===== config.mk =====
export PLATFORM = asap7
export DESIGN_NAME = clusterv_tile_sram_arbiter_flat
export DESIGN_NICKNAME = d
export VERILOG_FILES = /design/src/rtl/clusterv_tile_sram_arbiter_if.sv /design/src/rtl/clusterv_tile_sram_arbiter.sv /design/src/flat_wrapper.sv
export SDC_FILE = /design/constraint.sdc
export NUM_CORES = 1
export LEC_CHECK = 0
export ABC_AREA = 1
export BUFFER_PORTS_ARGS = -buffer_cell BUFx2_ASAP7_75t_R
export CAP_MARGIN = 0
export CORE_MARGIN = 0.5
export CORE_UTILIZATION = 46
export CORNER = TC
export DETAILED_ROUTE_END_ITERATION = 12
export MAX_ROUTING_LAYER = M5
export PLACE_DENSITY = 0.93
export SLEW_MARGIN = 10
export SYNTH_ARGS = -nofsm -noshare
export SYNTH_HDL_FRONTEND = slang
export SYNTH_SLANG_ARGS = --single-unit
export TNS_END_PERCENT = 100

===== constraint.sdc =====
# times in ps, capacitances in fF
create_clock -name clk_i -period 260 [get_ports clk_i]
set_input_delay 0 -clock clk_i [delete_from_list [all_inputs] [get_ports clk_i]]
set_output_delay 0 -clock clk_i [all_outputs]
set_load 1 [all_outputs]

===== src/rtl/clusterv_tile_sram_arbiter_if.sv =====
// Requester-side and SRAM-side signals of the tile SRAM arbiter.
// The slave modport is the arbiter; the master modport is the requesters plus the SRAM macro.
interface clusterv_tile_sram_arbiter_if #(
  parameter int N_REQ  = 2,
  parameter int ADDR_W = 8,
  parameter int DATA_W = 32
);
  localparam int MASK_W = DATA_W / 8;

  logic [N_REQ-1:0]              req_valid;
  logic [N_REQ-1:0]              req_ready;
  logic [N_REQ-1:0]              req_we;
  logic [N_REQ-1:0][MASK_W-1:0]  req_wmask;
  logic [N_REQ-1:0][ADDR_W-1:0]  req_addr;
  logic [N_REQ-1:0][DATA_W-1:0]  req_wdata;
  logic [N_REQ-1:0]              rsp_valid;
  logic [DATA_W-1:0]             rsp_rdata;

  logic                          t_csb;
  logic                          t_web;
  logic [MASK_W-1:0]             t_wmask;
  logic [ADDR_W-1:0]             t_addr;
  logic [DATA_W-1:0]             t_dat_w;
  logic [DATA_W-1:0]             t_dat_r;

  modport master (
    output req_valid, req_we, req_wmask, req_addr, req_wdata, t_dat_r,
    input  req_ready, rsp_valid, rsp_rdata, t_csb, t_web, t_wmask, t_addr, t_dat_w
  );

  modport slave (
    input  req_valid, req_we, req_wmask, req_addr, req_wdata, t_dat_r,
    output req_ready, rsp_valid, rsp_rdata, t_csb, t_web, t_wmask, t_addr, t_dat_w
  );
endinterface


===== src/rtl/clusterv_tile_sram_arbiter.sv =====
// Round-robin arbiter sharing one single-port SRAM between N_REQ requesters.
// Accept -> registered active-low command -> response two cycles after accept; no backpressure on responses.
module clusterv_tile_sram_arbiter #(
  parameter int N_REQ  = 2,
  parameter int ADDR_W = 8,
  parameter int DATA_W = 32
) (
  input  logic                          clk_i,
  input  logic                          rst_i,
  clusterv_tile_sram_arbiter_if.slave   bus_io
);
  localparam int MASK_W = DATA_W / 8;
  localparam int PTR_W  = (N_REQ > 1) ? $clog2(N_REQ) : 1;
  localparam int SUM_W  = PTR_W + 1;

  logic [PTR_W-1:0]  rr_ptr_q, rr_ptr_d;
  logic              t_csb_q, t_csb_d;
  logic              t_web_q, t_web_d;
  logic [MASK_W-1:0] t_wmask_q, t_wmask_d;
  logic [ADDR_W-1:0] t_addr_q, t_addr_d;
  logic [DATA_W-1:0] t_dat_w_q, t_dat_w_d;
  logic              s1_vld_q, s1_vld_d;
  logic [PTR_W-1:0]  s1_idx_q, s1_idx_d;
  logic              s1_we_q, s1_we_d;
  logic              s2_vld_q, s2_vld_d;
  logic [PTR_W-1:0]  s2_idx_q, s2_idx_d;
  logic              s2_we_q, s2_we_d;

  logic              grant_vld;
  logic [PTR_W-1:0]  grant_idx;
  logic [SUM_W-1:0]  cand_sum;
  logic [PTR_W-1:0]  cand;

  // Search from rr_ptr upward with wraparound; ready never looks at payload fields.
  always_comb begin
    grant_vld = 1'b0;
    grant_idx = '0;
    cand_sum  = '0;
    cand      = '0;
    for (int k = 0; k < N_REQ; k++) begin
      cand_sum = {1'b0, rr_ptr_q} + SUM_W'(k);
      if (cand_sum >= SUM_W'(N_REQ)) begin
        cand_sum = cand_sum - SUM_W'(N_REQ);
      end
      cand = cand_sum[PTR_W-1:0];
      if (!grant_vld && !rst_i && bus_io.req_valid[cand]) begin
        grant_vld = 1'b1;
        grant_idx = cand;
      end
    end
  end

  always_comb begin
    bus_io.req_ready = '0;
    if (grant_vld) begin
      bus_io.req_ready[grant_idx] = 1'b1;
    end
  end

  always_comb begin
    rr_ptr_d  = rr_ptr_q;
    t_csb_d   = 1'b1;
    t_web_d   = 1'b1;
    t_wmask_d = t_wmask_q;
    t_addr_d  = t_addr_q;
    t_dat_w_d = t_dat_w_q;
    s1_vld_d  = grant_vld;
    s1_idx_d  = grant_idx;
    s1_we_d   = 1'b0;
    s2_vld_d  = s1_vld_q;
    s2_idx_d  = s1_idx_q;
    s2_we_d   = s1_we_q;
    if (grant_vld) begin
      rr_ptr_d  = (grant_idx == PTR_W'(N_REQ - 1)) ? '0 : grant_idx + PTR_W'(1);
      t_csb_d   = 1'b0;
      t_web_d   = ~bus_io.req_we[grant_idx];
      // Reads present an all-zero mask so the macro never sees stray byte enables.
      t_wmask_d = bus_io.req_we[grant_idx] ? bus_io.req_wmask[grant_idx] : '0;
      t_addr_d  = bus_io.req_addr[grant_idx];
      t_dat_w_d = bus_io.req_wdata[grant_idx];
      s1_we_d   = bus_io.req_we[grant_idx];
    end
  end

  always_ff @(posedge clk_i) begin
    if (rst_i) begin
      rr_ptr_q  <= '0;
      t_csb_q   <= 1'b1;
      t_web_q   <= 1'b1;
      t_wmask_q <= '0;
      t_addr_q  <= '0;
      t_dat_w_q <= '0;
      s1_vld_q  <= 1'b0;
      s1_idx_q  <= '0;
      s1_we_q   <= 1'b0;
      s2_vld_q  <= 1'b0;
      s2_idx_q  <= '0;
      s2_we_q   <= 1'b0;
    end else begin
      rr_ptr_q  <= rr_ptr_d;
      t_csb_q   <= t_csb_d;
      t_web_q   <= t_web_d;
      t_wmask_q <= t_wmask_d;
      t_addr_q  <= t_addr_d;
      t_dat_w_q <= t_dat_w_d;
      s1_vld_q  <= s1_vld_d;
      s1_idx_q  <= s1_idx_d;
      s1_we_q   <= s1_we_d;
      s2_vld_q  <= s2_vld_d;
      s2_idx_q  <= s2_idx_d;
      s2_we_q   <= s2_we_d;
    end
  end

  assign bus_io.t_csb   = t_csb_q;
  assign bus_io.t_web   = t_web_q;
  assign bus_io.t_wmask = t_wmask_q;
  assign bus_io.t_addr  = t_addr_q;
  assign bus_io.t_dat_w = t_dat_w_q;

  // Responses are masked while reset is held so an in-flight access never reports.
  always_comb begin
    bus_io.rsp_valid = '0;
    if (s2_vld_q && !rst_i) begin
      bus_io.rsp_valid[s2_idx_q] = 1'b1;
    end
  end

  assign bus_io.rsp_rdata = (s2_vld_q && !s2_we_q && !rst_i) ? bus_io.t_dat_r : '0;
endmodule


===== src/flat_wrapper.sv =====
// flat-port wrapper written by rule: the top's interface ports become plain ports
module clusterv_tile_sram_arbiter_flat 
#(
  parameter int N_REQ  = 2,
  parameter int ADDR_W = 8,
  parameter int DATA_W = 32
)
  (clk_i, rst_i, bus_io_req_valid, bus_io_req_we, bus_io_req_wmask, bus_io_req_addr, bus_io_req_wdata, bus_io_t_dat_r, bus_io_req_ready, bus_io_rsp_valid, bus_io_rsp_rdata, bus_io_t_csb, bus_io_t_web, bus_io_t_wmask, bus_io_t_addr, bus_io_t_dat_w);
  clusterv_tile_sram_arbiter_if #(.N_REQ(N_REQ), .ADDR_W(ADDR_W), .DATA_W(DATA_W)) bus_io_i ();
  input  logic clk_i;
  input  logic rst_i;
  input wire logic [$bits(bus_io_i.req_valid)-1:0] bus_io_req_valid;
  input wire logic [$bits(bus_io_i.req_we)-1:0] bus_io_req_we;
  input wire logic [$bits(bus_io_i.req_wmask)-1:0] bus_io_req_wmask;
  input wire logic [$bits(bus_io_i.req_addr)-1:0] bus_io_req_addr;
  input wire logic [$bits(bus_io_i.req_wdata)-1:0] bus_io_req_wdata;
  input wire logic [$bits(bus_io_i.t_dat_r)-1:0] bus_io_t_dat_r;
  output wire logic [$bits(bus_io_i.req_ready)-1:0] bus_io_req_ready;
  output wire logic [$bits(bus_io_i.rsp_valid)-1:0] bus_io_rsp_valid;
  output wire logic [$bits(bus_io_i.rsp_rdata)-1:0] bus_io_rsp_rdata;
  output wire logic [$bits(bus_io_i.t_csb)-1:0] bus_io_t_csb;
  output wire logic [$bits(bus_io_i.t_web)-1:0] bus_io_t_web;
  output wire logic [$bits(bus_io_i.t_wmask)-1:0] bus_io_t_wmask;
  output wire logic [$bits(bus_io_i.t_addr)-1:0] bus_io_t_addr;
  output wire logic [$bits(bus_io_i.t_dat_w)-1:0] bus_io_t_dat_w;
  assign bus_io_i.req_valid = bus_io_req_valid;
  assign bus_io_i.req_we = bus_io_req_we;
  assign bus_io_i.req_wmask = bus_io_req_wmask;
  assign bus_io_i.req_addr = bus_io_req_addr;
  assign bus_io_i.req_wdata = bus_io_req_wdata;
  assign bus_io_i.t_dat_r = bus_io_t_dat_r;
  assign bus_io_req_ready = bus_io_i.req_ready;
  assign bus_io_rsp_valid = bus_io_i.rsp_valid;
  assign bus_io_rsp_rdata = bus_io_i.rsp_rdata;
  assign bus_io_t_csb = bus_io_i.t_csb;
  assign bus_io_t_web = bus_io_i.t_web;
  assign bus_io_t_wmask = bus_io_i.t_wmask;
  assign bus_io_t_addr = bus_io_i.t_addr;
  assign bus_io_t_dat_w = bus_io_i.t_dat_w;
  clusterv_tile_sram_arbiter #(.N_REQ(N_REQ), .ADDR_W(ADDR_W), .DATA_W(DATA_W)) u_core (.clk_i(clk_i), .rst_i(rst_i), .bus_io(bus_io_i));
endmodule

==> results of run 1 <==
==> logic make-up (layout without fill, tap and decap cells) <==
| logic type | Yosys count | after routing | share of synthesized area [%] |
|---|---|---|---|
| flip-flops | 53 | 53 | 35.0 |
| AO/OA/AOI/OAI | 96 | 96 | 25.3 |
| buffers and inverters | 93 | 564 | 12.6 |
| AND/OR/NAND/NOR | 130 | 130 | 27.1 |
==> power by group through the flow <==
| stage | Combinational (mW) | Clock (mW) | Sequential, mW |
|---|---|---|---|
| 4_1_cts | 0.216 | 0.103 | 0.278 |
| 2_1_floorplan | 0.104 | 0 | 0.287 |
| 3_5_place_dp | 0.174 | 0 | 0.288 |
| 3_3_place_gp | 0.171 | 0 | 0.288 |
| 6_report | 0.269 | 0.105 | 0.280 |
| 5_1_grt | 0.279 | 0.109 | 0.281 |
==> final cells by class <==
cell class / count / share of cell area (%)
inverter: 59 / 3.26
tap: 72 / 2.59
multi-input combinational: 226 / 28.6
clock buffer: 7 / 0.684
timing repair buffer: 498 / 45.8
sequential: 53 / 19.1
==> state kept, by name, summed over array words and instances, names as in the netlist <==
signal and count:
u_core.s2_idx_q 1, u_core.s1_we_q 1, u_core.rr_ptr_q 1, u_core.s2_we_q 1, u_core.s2_vld_q 1, u_core.bus_io.t_dat_w 32, u_core.s1_vld_q 1, u_core.bus_io.t_web 1
u_core.bus_io.t_addr 8, u_core.s1_idx_q 1, u_core.bus_io.t_csb 1, u_core.bus_io.t_wmask 4
==> layer usage <==
layer,part of all wire [%],up-vias
M5,5.8,0
M4,13,104
M6,0,0
M3,54,524
M2,27,2826
M1,-,2170
M7,0,-
==> stage by stage <==
step / setup slack (ps) / hold WS, ps / cells / setup TNS, ps / instance area [sq um]
after CTS: 2.87 / -42.3 / 771 / 0 / 70.2
after floorplan: 46.8 / 7.76 / 372 / 0 / 44.2
final: 4.88 / 3.83 / 915 / 0 / 81.0
after detailed placement: 27.2 / 26.2 / 631 / 0 / 59.9
after global placement: 31.4 / 25.6 / 631 / 0 / 59.9
after global routing: -0.593 / 2.61 / 915 / -0.593 / 81.0
==> worst register-to-register path, stage delays in order (launching register included) <==
cell and delay (ps):
DFFHQNx1 61, AND2x2 32, NOR2x1 26, BUFx10 41, NOR2x1 32, BUFx2 24
OAI21x1 13, BUFx2 20
==> worst max path at each step <==
stage	slack [ps]	to	depth (start not counted)	startpoint
final	5	u_core.bus_io.t_dat_w[1]	7	u_core.rr_ptr_q
after global routing	-0.6	u_core.bus_io.t_dat_w[6]	7	u_core.rr_ptr_q
after CTS	3	bus_io_req_ready[0]	5	u_core.rr_ptr_q
after detailed placement	27	u_core.bus_io.t_wmask[3]	6	rst_i
after global placement	31	u_core.bus_io.t_wmask[3]	6	rst_i
after floorplan	47	u_core.bus_io.t_addr[0]	6	u_core.rr_ptr_q
==> what timing repair did <==
| action | 4_1_cts | 5_1_grt |
|---|---|---|
| endpoints found under the setup margin | 2 | 19 |
| hold buffers | 132 | 135 |
| setup buffers | 1 | 9 |
| endpoints found under the hold margin | 48 | 48 |
| resized for setup | 1 | 4 |
==> cells in the final DEF (no fill, tap or decap) <==
cell type / netlist / routed
BUFx6f: 5 / 6
BUFx4f: 1 / 1
INVx3: 1 / 1
BUFx10: 0 / 1
AOI21x1: 9 / 9
INVx1: 57 / 56
AND3x1: 2 / 2
AND4x1: 32 / 32
DFFHQNx1: 53 / 53
AND2x2: 1 / 1
NOR2x1: 48 / 48
OA21x2: 2 / 2
BUFx3: 5 / 17
OR3x1: 44 / 44
NAND2x1: 1 / 1
BUFx2: 23 / 480
NOR3x1: 1 / 1
NAND2x2: 1 / 1
OAI21x1: 85 / 85
INVx2: 1 / 2
==> results.json, run 1 <==
{
  "syn_nets": 498,
  "async_flop_share_pct": 0,
  "avgSynthCellArea_sq_um": 0.119,
  "synth_top_area_share_pct": 35.0,
  "hold_path_depth": 7,
  "r2r_start": "u_core.rr_ptr_q",
  "max_cap_violations": 0,
  "slowest_stage": "DFFHQNx1",
  "r2r_cells": 7,
  "core_sq_um": 94.5,
  "switchingPower_uw": 211,
  "crit_path_end_kind": "register",
  "synth_most_common_cell": "OAI21x1",
  "dp_hpwl_um": 877,
  "clock_path_buffers": 2,
  "holdPathEnd": "u_core.bus_io.t_wmask[3]",
  "top_usage_layer": "M3",
  "critical_path_class": "reg2reg",
  "power.density_mw_per_mm2": 8070,
  "drc": 0,
  "cp_max_fo": 31,
  "finalHoldViolCount": 0,
  "postSynthCellCount": 372,
  "nets": 969,
  "netlist_area_sq_um": 44.2,
  "clock_latency_ps": 56,
  "hp-start": "bus_io_req_wmask[3]",
  "fin_crit_ps": 255,
  "regArea_sq_um": 15.5,
  "design.die.area_sq_um": 117,
  "start_util_pct": 46.8,
  "ys_warn_count": 1,
  "cts_tree": "done",
  "multi_input_area_sq_um": 23.1,
  "wl_m4_um": 231,
  "cts_sinks": 53,
  "worst_slew_pin_slew_ps": 134,
  "synthFlopType": "DFFHQNx1",
  "worstPathCellList": "AND2x2, NOR2x1, BUFx10, NOR2x1, BUFx2, OAI21x1, BUFx2",
  "grt_use_total_pct": 19.2,
  "r2r-end": "u_core.bus_io.t_dat_w[1]",
  "die_width_um": 10.8,
  "max-vdd-ir-drop_uv": 3110,
  "max_freq_mhz": 3920,
  "grt_pass1_wl_um": 2150,
  "report.final.slew_viol_count": 0,
  "intPower_uw": 443,
  "sw_frac_of_total_pct": 32.2,
  "p_leak_nw": 71.3,
  "clockPowerShare_pct": 16.0,
  "pwr-share-comb_pct": 41.2,
  "utilization_pct": 85.7,
  "place_congestion": 0.593,
  "grt_use_m2_pct": 26.6,
  "grt_max_degree": 49,
  "viasPerCell": 6.15,
  "yosysUniqueCellTypes": 19,
  "power_uw": 654,
  "critPathMaxStageDelay_ps": 61,
  "cp-start-kind": "register",
  "ant_nets": 0,
  "cp.required_ps": 309,
  "ys_seq_area_share_pct": 35.0,
  "dr_wl_m3_um": 966,
  "synth_area_leader_cell": "DFFHQNx1",
  "synth.top_cells.by_count": "OAI21x1 (85), INVx1 (57), DFFHQNx1 (53)",
  "grt_overflow": 0,
  "path_clk_slew_ps": 43,
  "crit_family": "buffers and inverters",
  "arrival_ps": 304,
  "min_path_type": "in2reg",
  "min_period_over_period_pct": 98.1,
  "num_rows": 36,
  "wirelength_m2_um": 488,
  "pwr-share-seq_pct": 42.8,
  "drive_gt1_share_pct": 60.7,
  "fillers": 342,
  "first_iter_violations": 77,
  "wl_per_cell_um": 1.96,
  "finalWirelength_um": 1790,
  "slew_headroom_pct": 58.0,
  "clock_skew_ps": 4.45,
  "vias": 5624,
  "pin_count": 208,
  "cts_buffers": 5,
  "status": "finished, final reports clean",
  "grt_pass1_vias": 4743,
  "drt-pass1-iter-count": 4,
  "syn2layout_area_growth_pct": 83.4,
  "grtUsagem3_pct": 34.9,
  "timing.critical_path.buf_inv": 3,
  "ys_ff_latch": 53,
  "synth.area.top_cells": "DFFHQNx1 (35%), OAI21x1 (22%), NOR2x1 (9.5%)",
  "clock-root-buffer": "BUFx2",
  "port_buffers": 207,
  "setup_violations": 0,
  "use_m4_pct": 5.50,
  "r2r_setup_slack_ps": 5,
  "chipHeight_um": 10.8,
  "cts_max_level": 2,
  "antenna_cells": 0
}
Note: power is estimated with default switching activity, not from simulation.
==> inputs of run 2 (changes only) <==
--- a/config.mk
+++ b/config.mk
@@ -13,8 +13,7 @@
 export CORNER = TC
 export DETAILED_ROUTE_END_ITERATION = 12
 export MAX_ROUTING_LAYER = M5
-export PLACE_DENSITY = 0.93
-export SLEW_MARGIN = 10
+export PLACE_DENSITY = 0.81
 export SYNTH_ARGS = -nofsm -noshare
 export SYNTH_HDL_FRONTEND = slang
 export SYNTH_SLANG_ARGS = --single-unit
==> run 2 against run 1 <==
Against the previous run:
- the flow now finishes with violations (negative hold slack)
- sequential cell count did not move
- final cell count rose by 1.1%
- clock-buffer cell count fell by 1
- critical path type unchanged
- highest routed layer unchanged
- largest cell class unchanged
- total power rose by 6.7%
- setup slack got worse by 2.3 ps
- first-iteration DRC count fell by 9.1%
- sequential power barely moved
- via count fell by 1.3%
==> results.json, run 2 (synthesized netlist as in run 1, its figures left out) <==
{
  "dpl_cell_area_sq_um": 59.9,
  "fillers": 314,
  "min_period_over_period_pct": 99.0,
  "report.final.slew_viol_count": 0,
  "pin_count": 208,
  "cts_buffers": 5,
  "layout_commonest_cell": "BUFx2",
  "dpl_worst_slack_ps": 20.4,
  "antenna_cells": 0,
  "finalWirelength_um": 1640,
  "drc": 0,
  "nets": 978,
  "clock_latency_ps": 61,
  "drive_gt1_share_pct": 61.4,
  "grt_use_total_pct": 17.1,
  "status": "finished with violations",
  "cts_tree": "done",
  "cp_max_fo": 23,
  "layout_common_cells": "BUFx2 (496), OAI21x1 (85), INVx1 (55), DFFHQNx1 (53), NOR2x1 (47)",
  "finalHoldViolCount": 7,
  "grt_pass1_wl_um": 1950,
  "timing.final.ws_setup_ps": 2.57,
  "dp_hpwl_um": 813,
  "syn2layout_area_growth_pct": 86.2,
  "start_util_pct": 46.8,
  "violations": "negative hold slack",
  "crit_family": "buffers and inverters",
  "timing.critical_path.buf_inv": 3,
  "wl_per_cell_um": 1.77,
  "multi_input_area_sq_um": 23.3,
  "critPathMaxStageDelay_ps": 66,
  "grt_overflow": 0,
  "viasPerCell": 6.00,
  "vias": 5552,
  "max-vdd-ir-drop_uv": 3560,
  "slew_headroom_pct": 59.0,
  "design_area_sq_um": 82.3,
  "die_width_um": 10.8,
  "cts_max_level": 2,
  "worstPathCellList": "AND2x4, NOR2x2, BUFx4, NOR2x1, BUFx2, OAI21x1, BUFx2",
  "cp-start-kind": "register",
  "clock_skew_ps": 4.89,
  "max_cap_violations": 0,
  "fin_crit_ps": 257,
  "port_buffers": 207,
  "cts_sinks": 53,
  "power_uw": 698,
  "chipHeight_um": 10.8,
  "core_sq_um": 94.5,
  "crit_path_end_kind": "register",
  "drt-pass1-iter-count": 4,
  "clock_path_buffers": 2,
  "holdWs_ps": -29.3,
  "setup_violations": 0,
  "min_path_type": "in2reg",
  "regArea_sq_um": 15.5,
  "path_clk_slew_ps": 52,
  "grt_pass1_vias": 4603,
  "max_freq_mhz": 3880,
  "arrival_ps": 308,
  "ant_nets": 0,
  "slowest_stage": "DFFHQNx1",
  "p_leak_nw": 72.6,
  "power.density_mw_per_mm2": 8480,
  "critical_path_class": "reg2reg",
  "clock-root-buffer": "BUFx2",
  "first_iter_violations": 70,
  "cp.required_ps": 311,
  "num_rows": 36,
  "place_congestion": 0.591,
  "design.die.area_sq_um": 117,
  "largest_reg_flops": 32,
  "grt_max_degree": 49,
  "worst_slew_pin_slew_ps": 131,
  "crit_top_cell": "BUFx2"
}
[run 2: final timing paths]
check                                          start                         to  slack (ps)  cells after the start
worst max-delay path                 u_core.rr_ptr_q  u_core.bus_io.t_dat_w[26]           3                      7
worst min register to register       u_core.s1_idx_q            u_core.s2_idx_q          48                      1
worst min-delay path            bus_io_req_wdata[47]  u_core.bus_io.t_dat_w[15]         -29                      4
worst max register to register       u_core.rr_ptr_q  u_core.bus_io.t_dat_w[26]           3                      7
[run 2: area by class of cell]
type	count	share of cell area [%]
timing repair buffer	507	46.0
multi-input combinational	226	28.3
sequential	53	18.8
inverter	59	3.23
tap	72	2.55
clock buffer	6	0.975
clock inverter	2	0.213
[run 2: stage by stage]
stage / TNS, ps / std cells / hold slack [ps] / util (%)
4_1_cts: 0 / 768 / -51.1 / 74.8
5_1_grt: -4.11 / 925 / -31.2 / 87.1
3_3_place_gp: 0 / 629 / 25.6 / 63.4
6_report: 0 / 925 / -29.3 / 87.1
3_5_place_dp: 0 / 629 / 26.1 / 63.4
2_1_floorplan: 0 / 372 / 7.76 / -
[run 2: worst reg2reg max path, stage delays in order (launching register included)]
cell and delay, ps:
DFFHQNx1 66, AND2x4 30, NOR2x2 16, BUFx4 56, NOR2x1 26, BUFx2 24
OAI21x1 11, BUFx2 18
[run 2: layer usage]
metal | up-vias | wire [um] | GRT usage (%)
M1 | 2189 | - | -
M2 | 2758 | 479 | 26.0
M3 | 490 | 861 | 28.8
M4 | 115 | 216 | 5.11
M5 | 0 | 82 | 3.62
M6 | 0 | 0 | -
M7 | - | 0 | -
[run 2: timing repair]
| action | CTS | global route |
|---|---|---|
| setup endpoints to repair | 7 | 29 |
| hold buffers | 129 | 155 |
| gates cloned | 1 | 0 |
| endpoints found under the hold margin | 49 | 49 |
| setup buffers | 1 | 2 |
| pin swaps | 0 | 0 |
| gates resized for setup | 5 | 4 |
[run 2: power breakdown]
part	switching, mW	internal (mW)	total [mW]
logic	0.121	0.149	0.270
registers	0.0137	0.266	0.280
clock network	0.0859	0.0621	0.148
==> inputs of run 3 (changes only) <==
--- a/config.mk
+++ b/config.mk
@@ -6,14 +6,14 @@
 export NUM_CORES = 1
 export LEC_CHECK = 0
 export ABC_AREA = 1
-export BUFFER_PORTS_ARGS = -buffer_cell BUFx2_ASAP7_75t_R
 export CAP_MARGIN = 0
 export CORE_MARGIN = 0.5
-export CORE_UTILIZATION = 46
+export CORE_UTILIZATION = 60
 export CORNER = TC
 export DETAILED_ROUTE_END_ITERATION = 12
+export DONT_BUFFER_PORTS = 1
 export MAX_ROUTING_LAYER = M5
-export PLACE_DENSITY = 0.81
+export PLACE_DENSITY = 0.76
 export SYNTH_ARGS = -nofsm -noshare
 export SYNTH_HDL_FRONTEND = slang
 export SYNTH_SLANG_ARGS = --single-unit
==> run 3 against run 2 <==
Against the previous run:
- the run still ends with negative hold slack unresolved
- via count is 23% lower
- sequential share of layout area is 6.7 points higher
- combinational power decreased by 30%
- final cell count decreased by 32%
- clock power hardly changed
- cell area decreased by 26%
- largest power group unchanged
- clock skew rose by 1.1 ps
- first-iteration DRC count increased by 7.1%
- critical path depth rose by 1
- clock-buffer cell count did not move
==> results.json, run 3 (synthesized netlist as in run 1, its figures left out) <==
{
  "regArea_sq_um": 15.5,
  "violations": "negative hold slack",
  "path_clk_slew_ps": 52,
  "final_cells": 629,
  "cts_sinks": 53,
  "cp.required_ps": 312,
  "place_congestion": 0.586,
  "clock_latency_ps": 59,
  "nets": 692,
  "setup_violations": 0,
  "power_uw": 614,
  "finalWirelength_um": 1240,
  "grt_overflow": 0,
  "multi_input_area_sq_um": 23.1,
  "syn2layout_area_growth_pct": 37.5,
  "chipHeight_um": 9.58,
  "max-vdd-ir-drop_uv": 4150,
  "max_freq_mhz": 3900,
  "clock_skew_ps": 5.99,
  "viasPerCell": 6.83,
  "crit_path_end_kind": "register",
  "vias": 4295,
  "antenna_cells": 0,
  "pin_count": 208,
  "num_rows": 31,
  "cts_buffers": 5,
  "max_cap_violations": 0,
  "port_buffers": 0,
  "top_layer": "M5",
  "drc": 0,
  "wl_m4_um": 161,
  "holdWs_ps": -63.7,
  "layout_commonest_cell": "BUFx2",
  "report.final.slew_viol_count": 0,
  "min_period_over_period_pct": 98.5,
  "drt-pass1-iter-count": 3,
  "cts_tree": "done",
  "layout_common_cells": "BUFx2 (214), OAI21x1 (85), INVx1 (56), DFFHQNx1 (53), NOR2x1 (48)",
  "first_iter_violations": 75,
  "critical_path_class": "reg2reg",
  "ant_nets": 0,
  "grt_pass1_wl_um": 1520,
  "cp_max_fo": 12,
  "status": "finished with violations",
  "design.die.area_sq_um": 91.8,
  "die_width_um": 9.58,
  "largest_reg_flops": 32,
  "dp.cells": 411,
  "wl_per_cell_um": 1.96,
  "grt_max_degree": 50,
  "min_path_type": "in2reg",
  "grt_pass1_vias": 3664,
  "start_util_pct": 61.9,
  "grt_use_total_pct": 16.4,
  "finalHoldViolCount": 48,
  "drive_gt1_share_pct": 41.6,
  "arrival_ps": 308,
  "fillers": 266,
  "clock-root-buffer": "BUFx2",
  "fin_crit_ps": 256,
  "core_sq_um": 71.4,
  "worst_slew_pin_slew_ps": 191,
  "dr_wl_m3_um": 640,
  "clock_path_buffers": 2,
  "wirelength_m2_um": 344,
  "slew_headroom_pct": 40.3,
  "dp_hpwl_um": 629,
  "p_leak_nw": 49.8,
  "cp-start-kind": "register",
  "cts_max_level": 2,
  "power.density_mw_per_mm2": 10100
}
==> run 3: metrics by stage <==
step	hold slack, ps	TNS, ps	setup slack [ps]	utilization (%)	cell area [sq um]
after floorplan	7.76	0	46.8	-	44.2
after global placement	-0.168	0	37.1	62.2	44.4
after detailed placement	0.411	0	33.3	62.2	44.4
after CTS	-65.6	0	12.9	74.2	53.0
after global routing	-63.2	-1.65	-1.65	85.1	60.7
final	-63.7	0	3.78	85.1	60.7
==> run 3: path summary, 6_finish.rpt <==
path	start	to	slack [ps]	cells past startpoint
setup / recovery	u_core.rr_ptr_q	u_core.bus_io.t_addr[5]	4	8
setup reg to reg	u_core.rr_ptr_q	u_core.bus_io.t_addr[5]	4	8
hold / removal	bus_io_req_wdata[48]	u_core.bus_io.t_dat_w[16]	-64	2
hold reg to reg	u_core.s1_vld_q	u_core.s2_vld_q	48	1
==> run 3: worst max-delay path, stage by stage (launching register included) <==
cell	delay, ps
DFFHQNx1	63
AND2x2	28
NOR2x1	21
INVx2	27
BUFx6f	33
OAI21x1	14
BUFx2	25
OAI21x1	13
BUFx2	21
==> run 3: metal layers <==
| layer | vias up | GRT usage [%] |
|---|---|---|
| M1 | 1617 | - |
| M2 | 2163 | 24.6 |
| M3 | 399 | 25.6 |
| M4 | 116 | 5.49 |
| M5 | 0 | 6.32 |
| M6 | 0 | - |
| M7 | - | - |
==> run 3: where the power goes <==
group	leakage [nW]	total, mW	internal [mW]	switching, mW
Clock	1.26	0.147	0.0623	0.0848
Sequential	12.1	0.279	0.266	0.0126
Combinational	36.5	0.188	0.0911	0.0973
==> run 3: what timing repair did <==
| action | 4_1_cts | 5_1_grt |
|---|---|---|
| endpoints found under the hold margin | 53 | 49 |
| endpoints found under the setup margin | 1 | 0 |
| hold buffers | 103 | 106 |
| gates resized for setup | 1 | 0 |
| setup buffers | 1 | 0 |
==> run 3: layout make-up <==
type | count | area share, %
multi-input combinational | 226 | 38.1
tap | 62 | 2.98
clock buffer | 6 | 1.32
inverter | 59 | 4.34
sequential | 53 | 25.4
timing repair buffer | 221 | 27.5
clock inverter | 2 | 0.288
